==> src/rtl/rgb_pwm_array.sv <==
// Multi-channel PWM engine for RGB LED segments.
// One shared prescaled period counter, per-channel target/active duty registers,
// duty changes take effect only at period boundaries, run/stop control FSM.
// Optional build macro RGB_PWM_FADE_EN: active duty steps by one toward target per period
// instead of jumping, and restarts from dark after each stop.
module rgb_pwm_array #(
  parameter int unsigned CHANNELS = 6,
  parameter int unsigned WIDTH    = 8,
  parameter int unsigned PRESCALE = 1,
  parameter int unsigned AW       = 3
) (
  input  logic                Clock_in,
  input  logic                Reset_n,
  input  logic                Enable,
  input  logic                Duty_wr_en,
  input  logic [AW-1:0]       Duty_wr_addr,
  input  logic [WIDTH-1:0]    Duty_wr_data,
  output logic [CHANNELS-1:0] Pwm_out,
  output logic                Period_start,
  output logic                Busy
);

  localparam int unsigned PW = (PRESCALE > 1) ? $clog2(PRESCALE) : 1;
  localparam logic [PW-1:0]    PRE_MAX = PW'(PRESCALE - 1);
  localparam logic [WIDTH-1:0] CNT_MAX = '1;

  typedef enum logic [1:0] {IDLE, RUN, STOPPING} state_t;

  state_t           state;
  state_t           state_next;
  logic [PW-1:0]    presc;
  logic [WIDTH-1:0] cnt;
  logic [WIDTH-1:0] target     [CHANNELS];
  logic [WIDTH-1:0] active     [CHANNELS];
  logic [WIDTH-1:0] target_fwd [CHANNELS];
  logic             tick_c;
  logic             boundary_c;
  logic             start_c;
  logic             wr_ok_c;

  assign tick_c     = (state != IDLE) && (presc == PRE_MAX);
  assign boundary_c = tick_c && (cnt == CNT_MAX);
  assign start_c    = (state == IDLE) && Enable;
  assign wr_ok_c    = Duty_wr_en && (32'(Duty_wr_addr) < CHANNELS);

  // Target as seen this cycle, forwarding a same-cycle write so a boundary load never misses it
  always_comb begin
    for (int i = 0; i < CHANNELS; i++) begin
      target_fwd[i] = target[i];
      if (wr_ok_c && (Duty_wr_addr == AW'(i))) target_fwd[i] = Duty_wr_data;
    end
  end

  // Control FSM next state: stop request only takes effect at the end of a period
  always_comb begin
    state_next = state;
    case (state)
      IDLE:     if (Enable) state_next = RUN;
      RUN:      if (!Enable) state_next = STOPPING;
      STOPPING: begin
        if (Enable)          state_next = RUN;
        else if (boundary_c) state_next = IDLE;
      end
      default:  state_next = IDLE;
    endcase
  end

  // FSM state register
  always_ff @(posedge Clock_in or negedge Reset_n) begin
    if (!Reset_n) state <= IDLE;
    else          state <= state_next;
  end

  // Prescaler and period counter, both parked at zero while idle
  always_ff @(posedge Clock_in or negedge Reset_n) begin
    if (!Reset_n) begin
      presc <= '0;
      cnt   <= '0;
    end else if (state == IDLE) begin
      presc <= '0;
      cnt   <= '0;
    end else if (tick_c) begin
      presc <= '0;
      cnt   <= cnt + WIDTH'(1);
    end else begin
      presc <= presc + PW'(1);
    end
  end

  // Target duty registers, writable in any state
  always_ff @(posedge Clock_in or negedge Reset_n) begin
    if (!Reset_n) begin
      for (int i = 0; i < CHANNELS; i++) target[i] <= '0;
    end else begin
      for (int i = 0; i < CHANNELS; i++) target[i] <= target_fwd[i];
    end
  end

  // Active (shadow) duty, only changed at period boundaries or on start
  always_ff @(posedge Clock_in or negedge Reset_n) begin
    if (!Reset_n) begin
      for (int i = 0; i < CHANNELS; i++) active[i] <= '0;
    end else begin
      for (int i = 0; i < CHANNELS; i++) begin
`ifdef RGB_PWM_FADE_EN
        if (boundary_c) begin
          if (state_next == IDLE)             active[i] <= '0;
          else if (active[i] < target_fwd[i]) active[i] <= active[i] + WIDTH'(1);
          else if (active[i] > target_fwd[i]) active[i] <= active[i] - WIDTH'(1);
        end
`else
        if (start_c || boundary_c) active[i] <= target_fwd[i];
`endif
      end
    end
  end

  // Registered outputs: PWM compare, period pulse, busy flag
  always_ff @(posedge Clock_in or negedge Reset_n) begin
    if (!Reset_n) begin
      Pwm_out      <= '0;
      Period_start <= 1'b0;
      Busy         <= 1'b0;
    end else begin
      for (int i = 0; i < CHANNELS; i++) Pwm_out[i] <= (state != IDLE) && (cnt < active[i]);
      Period_start <= start_c || (boundary_c && (state_next != IDLE));
      Busy         <= (state_next != IDLE);
    end
  end

endmodule

==> config.mk <==
export PLATFORM = ihp-sg13g2
export DESIGN_NAME = rgb_pwm_array
export DESIGN_NICKNAME = d
export VERILOG_FILES = /design/src/rtl/rgb_pwm_array.sv
export SDC_FILE = /design/constraint.sdc
export NUM_CORES = 1
export LEC_CHECK = 0
export ABC_AREA = 1
export BUFFER_PORTS_ARGS = -buffer_cell sg13g2_buf_2
export CORE_UTILIZATION = 25
export CTS_CLUSTER_SIZE = 6
export DETAILED_ROUTE_END_ITERATION = 8
export SETUP_SLACK_MARGIN = 0.1
export SYNTH_ARGS = -nofsm -noshare
export SYNTH_HDL_FRONTEND = slang
export SYNTH_SLANG_ARGS = --single-unit
==> constraint.sdc <==
create_clock -name Clock_in -period 2.9 [get_ports Clock_in]
set_input_delay 0.145 -clock Clock_in [delete_from_list [all_inputs] [get_ports Clock_in]]
set_output_delay 0.145 -clock Clock_in [all_outputs]
set_load 0.05 [all_outputs]
==> results of run 1 <==
[cell usage in the layout, fill, tap and decap left out, types with 7 or more instances in the layout]
cell / n
a22oi_1: 27
nand2_1: 146
buf_16: 16
nor2_1: 29
inv_1: 83
dfrbpq_1: 114
buf_8: 33
buf_2: 22
nor3_1: 7
a21oi_1: 15
o21ai_1: 102
buf_1: 51
[flip-flops by register name, indices dropped and copies added (netlist names)]
signal / cells
active: 48
target: 48
cnt: 8
Pwm_out: 6
state: 2
Busy: 1
Period_start: 1
[final cells by class]
cell class              instances  area, um2  share of cell area (%)
repair buffers                 75        602                    5.46
clock inverters                14       76.2                   0.690
clock buffers                  49       1500                    13.6
flip-flops and latches        114       5580                    50.6
inverters                      73        415                    3.76
multi-input cells             340       2850                    25.9
[power groups by stage]
stage               Clock [uW]  Combinational [uW]  Sequential, uW
floorplan                    0                 384            2690
global placement             0                 547            2670
global route              2390                 628            2690
finish                    2280                 554            2660
CTS                       2300                 558            2660
detailed placement           0                 550            2680
[cells by family (layout without fill, tap and decap cells)]
family                 after synthesis  in the layout  share of synthesized area, %
AND/OR/NAND/NOR                    195            195                          15.8
AO/OA/AOI/OAI                      145            145                          14.5
flip-flops                         114            114                          59.3
buffers and inverters              101            211                          10.4
[through the flow]
step / cell area (um2) / total power, uW
6_report: 11000 / 5500
5_1_grt: 11000 / 5700
4_1_cts: 11000 / 5520
3_5_place_dp: 9420 / 3230
3_3_place_gp: 9420 / 3220
2_1_floorplan: 9420 / 3080
[worst max-delay path by stage]
stage | startpoint | depth (start not counted) | slack, ps | to
after floorplan | cnt[3]$_DFFE_PN0P_ | 11 | 1690 | active[13]$_DFFE_PN0P_
after global placement | cnt[3]$_DFFE_PN0P_ | 11 | 1120 | active[10]$_DFFE_PN0P_
after detailed placement | cnt[3]$_DFFE_PN0P_ | 11 | 1010 | active[42]$_DFFE_PN0P_
after CTS | cnt[3]$_DFFE_PN0P_ | 11 | 990 | active[42]$_DFFE_PN0P_
after global routing | cnt[3]$_DFFE_PN0P_ | 11 | 790 | active[42]$_DFFE_PN0P_
final | cnt[3]$_DFFE_PN0P_ | 11 | 1000 | active[42]$_DFFE_PN0P_
[metal layers]
layer   vias to the layer above  wire length [um]
Metal1                     2100                 -
Metal2                     1718              9110
Metal3                       48              6680
Metal4                        0               226
Metal5                        -                 0
[cells in the mapped netlist, types with 4 or more instances]
master,count,area share [%]
nand2_1,146,11
dfrbpq_1,114,59
o21ai_1,102,9.8
inv_1,69,4.0
nor2_1,29,2.2
a22oi_1,27,3.1
a21oi_1,15,1.4
buf_8,10,2.5
buf_1,9,0.69
nor3_1,7,0.67
buf_16,5,2.4
buf_2,4,0.39
[worst max-delay path: cells and delay by family, from the launching register on]
kind	cells	cell delay, ps
and+or+nand+nor	5	540
AOI/OAI and AO/OA	2	220
DFF	1	320
buffers and inverters	4	680
==> metrics, run 1 <==
Max Fanout on Critical Path=8; Setup Buffers After CTS=0; Final Skew=5.67 ps; routed vias=3866; post-synthesis sequential area ratio=59.3%; Root Driver=buf_8; layer with the highest usage=Metal2; Post-DP HPWL=11.7 mm; Antenna Nets Post-Route=0; power per cell area=498 nW/um2; CTS tree=built; Min Clock Period, post-route=1900 ps; I/O Buffers=22; TAP cells=0; Hold WS=68.5 ps; sw power=1100 uW; Cells after Synth=555; Remaining Overflow, GRT=0; Max IR drop VDD=0.00602 V; Metal2 GRT Util=10.9%; Synth cell types=22; Final WS setup=996 ps; Pins Over Slew Limit=0; status=finished, violations left; initial antenna violation count=0; # DRC=0; P&R area growth vs syn=17.2%; Critical Path Sink Type=flip-flop; Placer Congestion=0.441; syn nets=570; Seq pwr share=48.4%; main flop type after synthesis=dfrbpq_1; Die H=229 um; fin util=30.2%; syn_area_per_cell=17.0 um2; Internal Power=4400 uW; flops & latches, synth=114; Resized Gates After CTS=0; DR WL/cell=24.1 um; clk buf depth=3; Core Region=36600 um2; CP most frequent cell=buf_1; cells along the critical path=inv_8 -> nor3_2 -> nand2_2 -> nor3_2 -> nand2_2 -> a21oi_2 -> buf_1 -> buf_1 -> buf_1 -> nand2_1 -> o21ai_1; total global routing track utilization=4.21%; R2R depth=11; vias in the first global route=3906; reg-to-reg startpoint=cnt[3]$_DFFE_PN0P_; Setup CP Type=flip-flop to flip-flop; Die X=229 um; R2R Setup Slk=1000 ps; endpoints failing hold=0; Static Leak=1.67 uW; initial cell density of the core=25.8%; # IOs=23; Worst-path clk slew=20 ps; CTS Buf Count=49; DIE AREA=52500 um2; Worst-Skew Late Latency=360 ps; clock power share=41.5%; final non-filler cell total=665; Metal4 Use GR=0%; largest net degree at the start of global routing=17; CP peak stage delay=320 ps; CP Launch Type=flip-flop; worst slack, placed=1010 ps; final WL=16.0 mm; terminus of the critical flop-to-flop path=active[42]$_DFFE_PN0P_; Mapped Area=9420 um2; timing-limited maximum frequency=0.525 GHz; count of final setup violators=0; Warnings, synthesis=1; Combinational Power Share=10.1%; Antenna Cells=0; Slew HR=87.5%; total of max-cap violations=0; Worst Hold End=target[16]$_DFF_PN0_; fill cell count=2383; hold wc startpoint=Duty_wr_addr[0]; CTS sink cnt=114; hold_buf cts=2; max-fanout violation count=1; H-tree Lvls=5; worst hold stages=3; share of cells above drive strength 1=12.5%; RSZ-0062 raised after global routing=false; DRT iter0 DRCs=221; CP Data Arrival Time=2140 ps; GR Util Metal3=6.36%; CP max-delay cell=dfrbpq_1; failing checks=max-fanout violations; Final Net Count=668; data required time of the worst path=3130 ps; site row count=50; first-pass GRT wire length=25.3 mm; worst hold path class=primary input to flip-flop; period utilisation layout=65.6%; Post-Place Cells=600; DR pass1 iterations=4; vias per inst=5.81; final setup TNS=0 ps; Least-Margin Pin Slew=315 ps; switching share of power=20.0%
Note: power is estimated with default switching activity, not from simulation.
==> run 2, diff against run 1 <==
- ABC_AREA: 1 -> 0
- clock period: 2.9 -> 1.63 ns (I/O delays scaled with it)
==> metrics, run 2 <==
final setup TNS=0 ps; Root Driver=buf_8; Post-DP HPWL=11.8 mm; Largest regs=active (48), target (48), cnt (8); DRT iter0 DRCs=178; largest net degree at the start of global routing=17; Warnings, synthesis=1; Crit path max-delay family=simple AND/OR/NAND/NOR gates; DR WL/cell=31.1 um; CP Data Arrival Time=1700 ps; power per cell area=906 nW/um2; DIE AREA=52200 um2; fill cell count=2325; flops & latches, synth=114; Antenna Cells=0; Remaining Overflow, GRT=0; CTS Buf Count=49; routed vias=3495; max-fanout violation count=1; Worst-path clk slew=20 ps; Compound-Gate Fraction of Synth Area=6.45%; Placer Congestion=0.451; Worst-Skew Late Latency=370 ps; reg-to-reg startpoint=cnt[0]$_DFFE_PN0P_; final WL=16.8 mm; Die H=229 um; multi-input logic area=3250 um2; share of cells above drive strength 1=14.7%; largest family of logic cells by synthesized area=multiplexers; initial cell density of the core=25.7%; total power=10200 uW; most numerous cell in the Yosys netlist=dfrbpq_1; fin util=31.0%; vias per inst=6.48; CP peak stage delay=190 ps; CTS sink cnt=114; commonest non-fill, non-tap cell in the layout=dfrbpq_1; # IOs=23; Max Fanout on Critical Path=5; status=finished, violations left; first-pass GRT wire length=25.7 mm; DR WL Metal4=443 um; site row count=50; Max IR drop VDD=0.0112 V; CP Buf/Inv Count=2; # DRC=0; Metal3 wire len=7.19 mm; RSZ-0062 raised after global routing=false; worst hold path class=primary input to flip-flop; most instantiated cells after synthesis=dfrbpq_1, mux2_1, o21ai_1, inv_1, nor2_1; failing checks=max-fanout violations; TAP cells=0; Mapped Area=9370 um2; syn_area_per_cell=22.4 um2; cells along the critical path=and4_1 -> and2_1 -> nand4_1 -> o21ai_1 -> buf_2 -> buf_1 -> mux2_1; DR pass1 iterations=4; Antenna Nets Post-Route=0; Final Net Count=542; most frequent cells in the layout=dfrbpq_1, mux2_1, buf_1; worst slack, placed=136 ps; total of max-cap violations=0; I/O Buffers=22; Final WS setup=175 ps; register area=5580 um2; Pins Over Slew Limit=0; Setup CP Type=flip-flop to flip-flop; period utilisation layout=89.3%; H-tree Lvls=5; top cells by area, synth=dfrbpq_1, mux2_1, o21ai_1; endpoints failing hold=0; Core Region=36500 um2; Least-Margin Pin Slew=403 ps; Critical Path Sink Type=flip-flop; initial antenna violation count=0; hold wc startpoint=Enable; sum of routed wire segments on Metal2=9.13 mm; CP startpoint=cnt[0]$_DFFE_PN0P_; count of final setup violators=0; clk buf depth=3; main flop type after synthesis=dfrbpq_1; Slew HR=83.9%; Cells after Synth=418; total global routing track utilization=4.45%; Yosys top cell area share=59.6%; syn nets=433; CP max-delay cell=mux2_1; XOR/XNOR share of the synthesized area=1.08%; fraction of the mapped netlist area in simple logic gates=8.56%; CP Launch Type=flip-flop; timing-limited maximum frequency=0.687 GHz; Die X=229 um; multiplexer area fraction after synthesis=18.6%; Synth cell types=28; vias in the first global route=3646; Yosys top cell by area=dfrbpq_1; Min Clock Period, post-route=1460 ps; data required time of the worst path=1880 ps; Static Leak=1.66 uW; P&R area growth vs syn=20.8%; Final Skew=6.83 ps; post-synthesis sequential area ratio=59.6%; CTS tree=built
run 2: changes by cell type after synthesis, moves of 15 or more:
cell      delta
nand2_1    -126
mux2_1      +96
o21ai_1     -71
inv_1       -44
a22oi_1     -21
nand2b_1    +15
run 2: repair_timing:
item	in CTS	in global routing
hold buffers	10	0
resized for setup	0	4
endpoints found under the hold margin	52	0
setup endpoints to repair	0	41
setup buffers	0	4
run 2: metal layers:
metal   GRT usage, %  share of wire, %  vias to the layer above
Metal5             0                 0                        -
Metal4        0.0670               2.6                        0
Metal3          6.84                43                       77
Metal2          11.4                54                     1647
Metal1             -                 -                     1771
run 2: tightest hold or removal path, stage by stage:
cell           delay [ps]
dlygate4sd3_1         360
buf_2                  90
inv_1                  40
a21oi_1                30
run 2: layout make-up:
| type | count | share of cell area (%) |
|---|---|---|
| clock inverter | 14 | 0.674 |
| timing repair buffer | 83 | 6.75 |
| inverter | 25 | 1.20 |
| multi-input combinational | 254 | 28.7 |
| clock buffer | 49 | 13.3 |
| sequential | 114 | 49.4 |
run 2: logic make-up after synthesis:
| family | count (synthesis) |
|---|---|
| AND/OR/NAND/NOR | 94 |
| multiplexers | 96 |
| flip-flops | 114 |
| buffers and inverters | 50 |
| XOR/XNOR | 7 |
| AO/OA/AOI/OAI | 57 |
run 2: stage by stage:
| step | instances | cell area (um2) | hold WS, ps |
|---|---|---|---|
| 2_1_floorplan | 418 | 9370 | 171 |
| 3_3_place_gp | 462 | 9530 | 260 |
| 3_5_place_dp | 462 | 9530 | 270 |
| 4_1_cts | 535 | 11300 | 282 |
| 5_1_grt | 539 | 11300 | 282 |
| 6_report | 539 | 11300 | 289 |
run 2: where the power goes:
group | switching (uW) | internal (uW)
logic | 557 | 615
registers | 271 | 4740
clock network | 1130 | 2930
run 2: path summary, 6_finish.rpt:
path / slack (ps) / to / depth (start not counted)
worst max-delay path: 170 / active[0]$_DFFE_PN0P_ / 7
worst min-delay path: 290 / state[0]$_DFF_PN0_ / 4
worst max register to register: 170 / active[0]$_DFFE_PN0P_ / 7
worst min register to register: 310 / active[24]$_DFFE_PN0P_ / 1
max in group asynchronous: 780 / Pwm_out[4]$_DFF_PN0_ / 4
min in group asynchronous: 340 / active[40]$_DFFE_PN0P_ / 2
==> run 3, diff against run 2 <==
- REMOVE_ABC_BUFFERS: not set -> 1
==> metrics, run 3 (synthesized netlist as in run 2, its figures left out) <==
status=finished, violations left; failing checks=max-fanout violations; commonest non-fill, non-tap cell in the layout=dfrbpq_1; Critical Path Sink Type=flip-flop; first-pass GRT wire length=25.2 mm; CP Buf/Inv Count=2; Worst-path clk slew=20 ps; count of final setup violators=0; # DRC=0; Hold WS=273 ps; Slew HR=85.4%; timing-limited maximum frequency=0.699 GHz; initial antenna violation count=0; Worst-Skew Late Latency=370 ps; CP Data Arrival Time=1670 ps; Finished Cell Area=11300 um2; vias per inst=6.31; Placed Instance Area=9520 um2; final setup TNS=0 ps; R2R Setup Slk=200 ps; DR WL/cell=30.4 um; Min Clock Period, post-route=1430 ps; power per cell area=905 nW/um2; DIE AREA=52200 um2; hold wc startpoint=Duty_wr_addr[1]; Remaining Overflow, GRT=0; Die H=229 um; final WL=16.4 mm; fill cell count=2303; Core Region=36500 um2; share of cells above drive strength 1=15.0%; CP Launch Type=flip-flop; CP peak stage delay=200 ps; reg-to-reg startpoint=cnt[0]$_DFFE_PN0P_; Max Fanout on Critical Path=7; R2R depth=7; Final Skew=14.4 ps; Antenna Cells=0; CTS tree=built; RSZ-0062 raised after global routing=false; CP max-delay cell=dfrbpq_1; DRT iter0 DRCs=158; # IOs=23; Worst Hold End=target[28]$_DFF_PN0_; period utilisation layout=87.7%; Pins Over Slew Limit=0; CTS sink cnt=114; Crit path max-delay family=simple AND/OR/NAND/NOR gates; routed vias=3412; most frequent cells in the layout=dfrbpq_1, mux2_1, buf_1; Largest regs=active (48), target (48), cnt (8); site row count=50; Antenna Nets Post-Route=0; clk buf depth=3; worst hold stages=3; largest net degree at the start of global routing=17; cells along the critical path=and4_1 -> and2_2 -> nand4_1 -> o21ai_1 -> buf_4 -> buf_2 -> mux2_1; I/O Buffers=22; Least-Margin Pin Slew=365 ps; Placer Congestion=0.487; TAP cells=0; initial cell density of the core=25.7%; CTS Buf Count=49; Post-DP HPWL=11.8 mm; total global routing track utilization=4.32%; Max IR drop VDD=0.00856 V; Setup CP Type=flip-flop to flip-flop; total of max-cap violations=0; Final Net Count=544; vias in the first global route=3653; Root Driver=buf_8; P&R area growth vs syn=21.1%; data required time of the worst path=1870 ps; DR pass1 iterations=4; terminus of the critical flop-to-flop path=active[47]$_DFFE_PN0P_; Die X=229 um; worst hold path class=primary input to flip-flop; max-fanout violation count=1; Static Leak=1.66 uW; Post-Place Cells=460; fin util=31.1%; final non-filler cell total=541; H-tree Lvls=5; endpoints failing hold=0
## run 3: area by class of cell
class | count | area, um2 | area share [%]
Clock inverter | 14 | 76.2 | 0.672
Multi-Input combinational cell | 254 | 3250 | 28.7
Inverter | 25 | 136 | 1.20
Sequential cell | 114 | 5590 | 49.2
Clock buffer | 49 | 1500 | 13.3
Timing Repair Buffer | 85 | 789 | 6.96
## run 3: worst max-delay path by stage
| stage | start | end | slack (ps) | depth (start not counted) |
|---|---|---|---|---|
| floorplan | cnt[0]$_DFFE_PN0P_ | active[0]$_DFFE_PN0P_ | -1470 | 5 |
| global placement | cnt[2]$_DFFE_PN0P_ | active[30]$_DFFE_PN0P_ | 110 | 7 |
| detailed placement | cnt[2]$_DFFE_PN0P_ | active[20]$_DFFE_PN0P_ | 80 | 7 |
| CTS | cnt[2]$_DFFE_PN0P_ | active[27]$_DFFE_PN0P_ | 90 | 7 |
| global route | cnt[0]$_DFFE_PN0P_ | active[41]$_DFFE_PN0P_ | 120 | 7 |
| finish | cnt[0]$_DFFE_PN0P_ | active[47]$_DFFE_PN0P_ | 200 | 7 |
## run 3: stage by stage
stage | total power, uW | worst slack [ps]
final | 10300 | 200
after global routing | 10600 | 121
after CTS | 10300 | 92.6
after detailed placement | 6190 | 79.9
after global placement | 6130 | 114
after floorplan | 5810 | -1470
## run 3: routing by layer
layer   track usage, %  share of wire (%)  vias up  wire [um]
Metal4           0.352                4.0        2        659
Metal5               0              0.012        -          2
Metal2            10.2                 51     1534       8460
Metal3            7.10                 44       92       7310
Metal1               -                  -     1784          -
## run 3: report_power, final
group | internal (uW) | switching, uW
Sequential | 4740 | 279
Combinational | 617 | 565
Clock | 2930 | 1130
Total | 8290 | 1980
## run 3: tightest hold or removal path: cells and delay by family
kind	cells	cell delay (ps)
buf+inv	1	80
mux	1	190
simple gates	1	250
## run 3: timing repair
item | CTS | global route
endpoints found under the setup margin | 11 | 39
pin swaps | 0 | 3
setup buffers | 0 | 8
hold endpoints to repair | 53 | 0
resized for setup | 1 | 6
hold buffers | 10 | 0
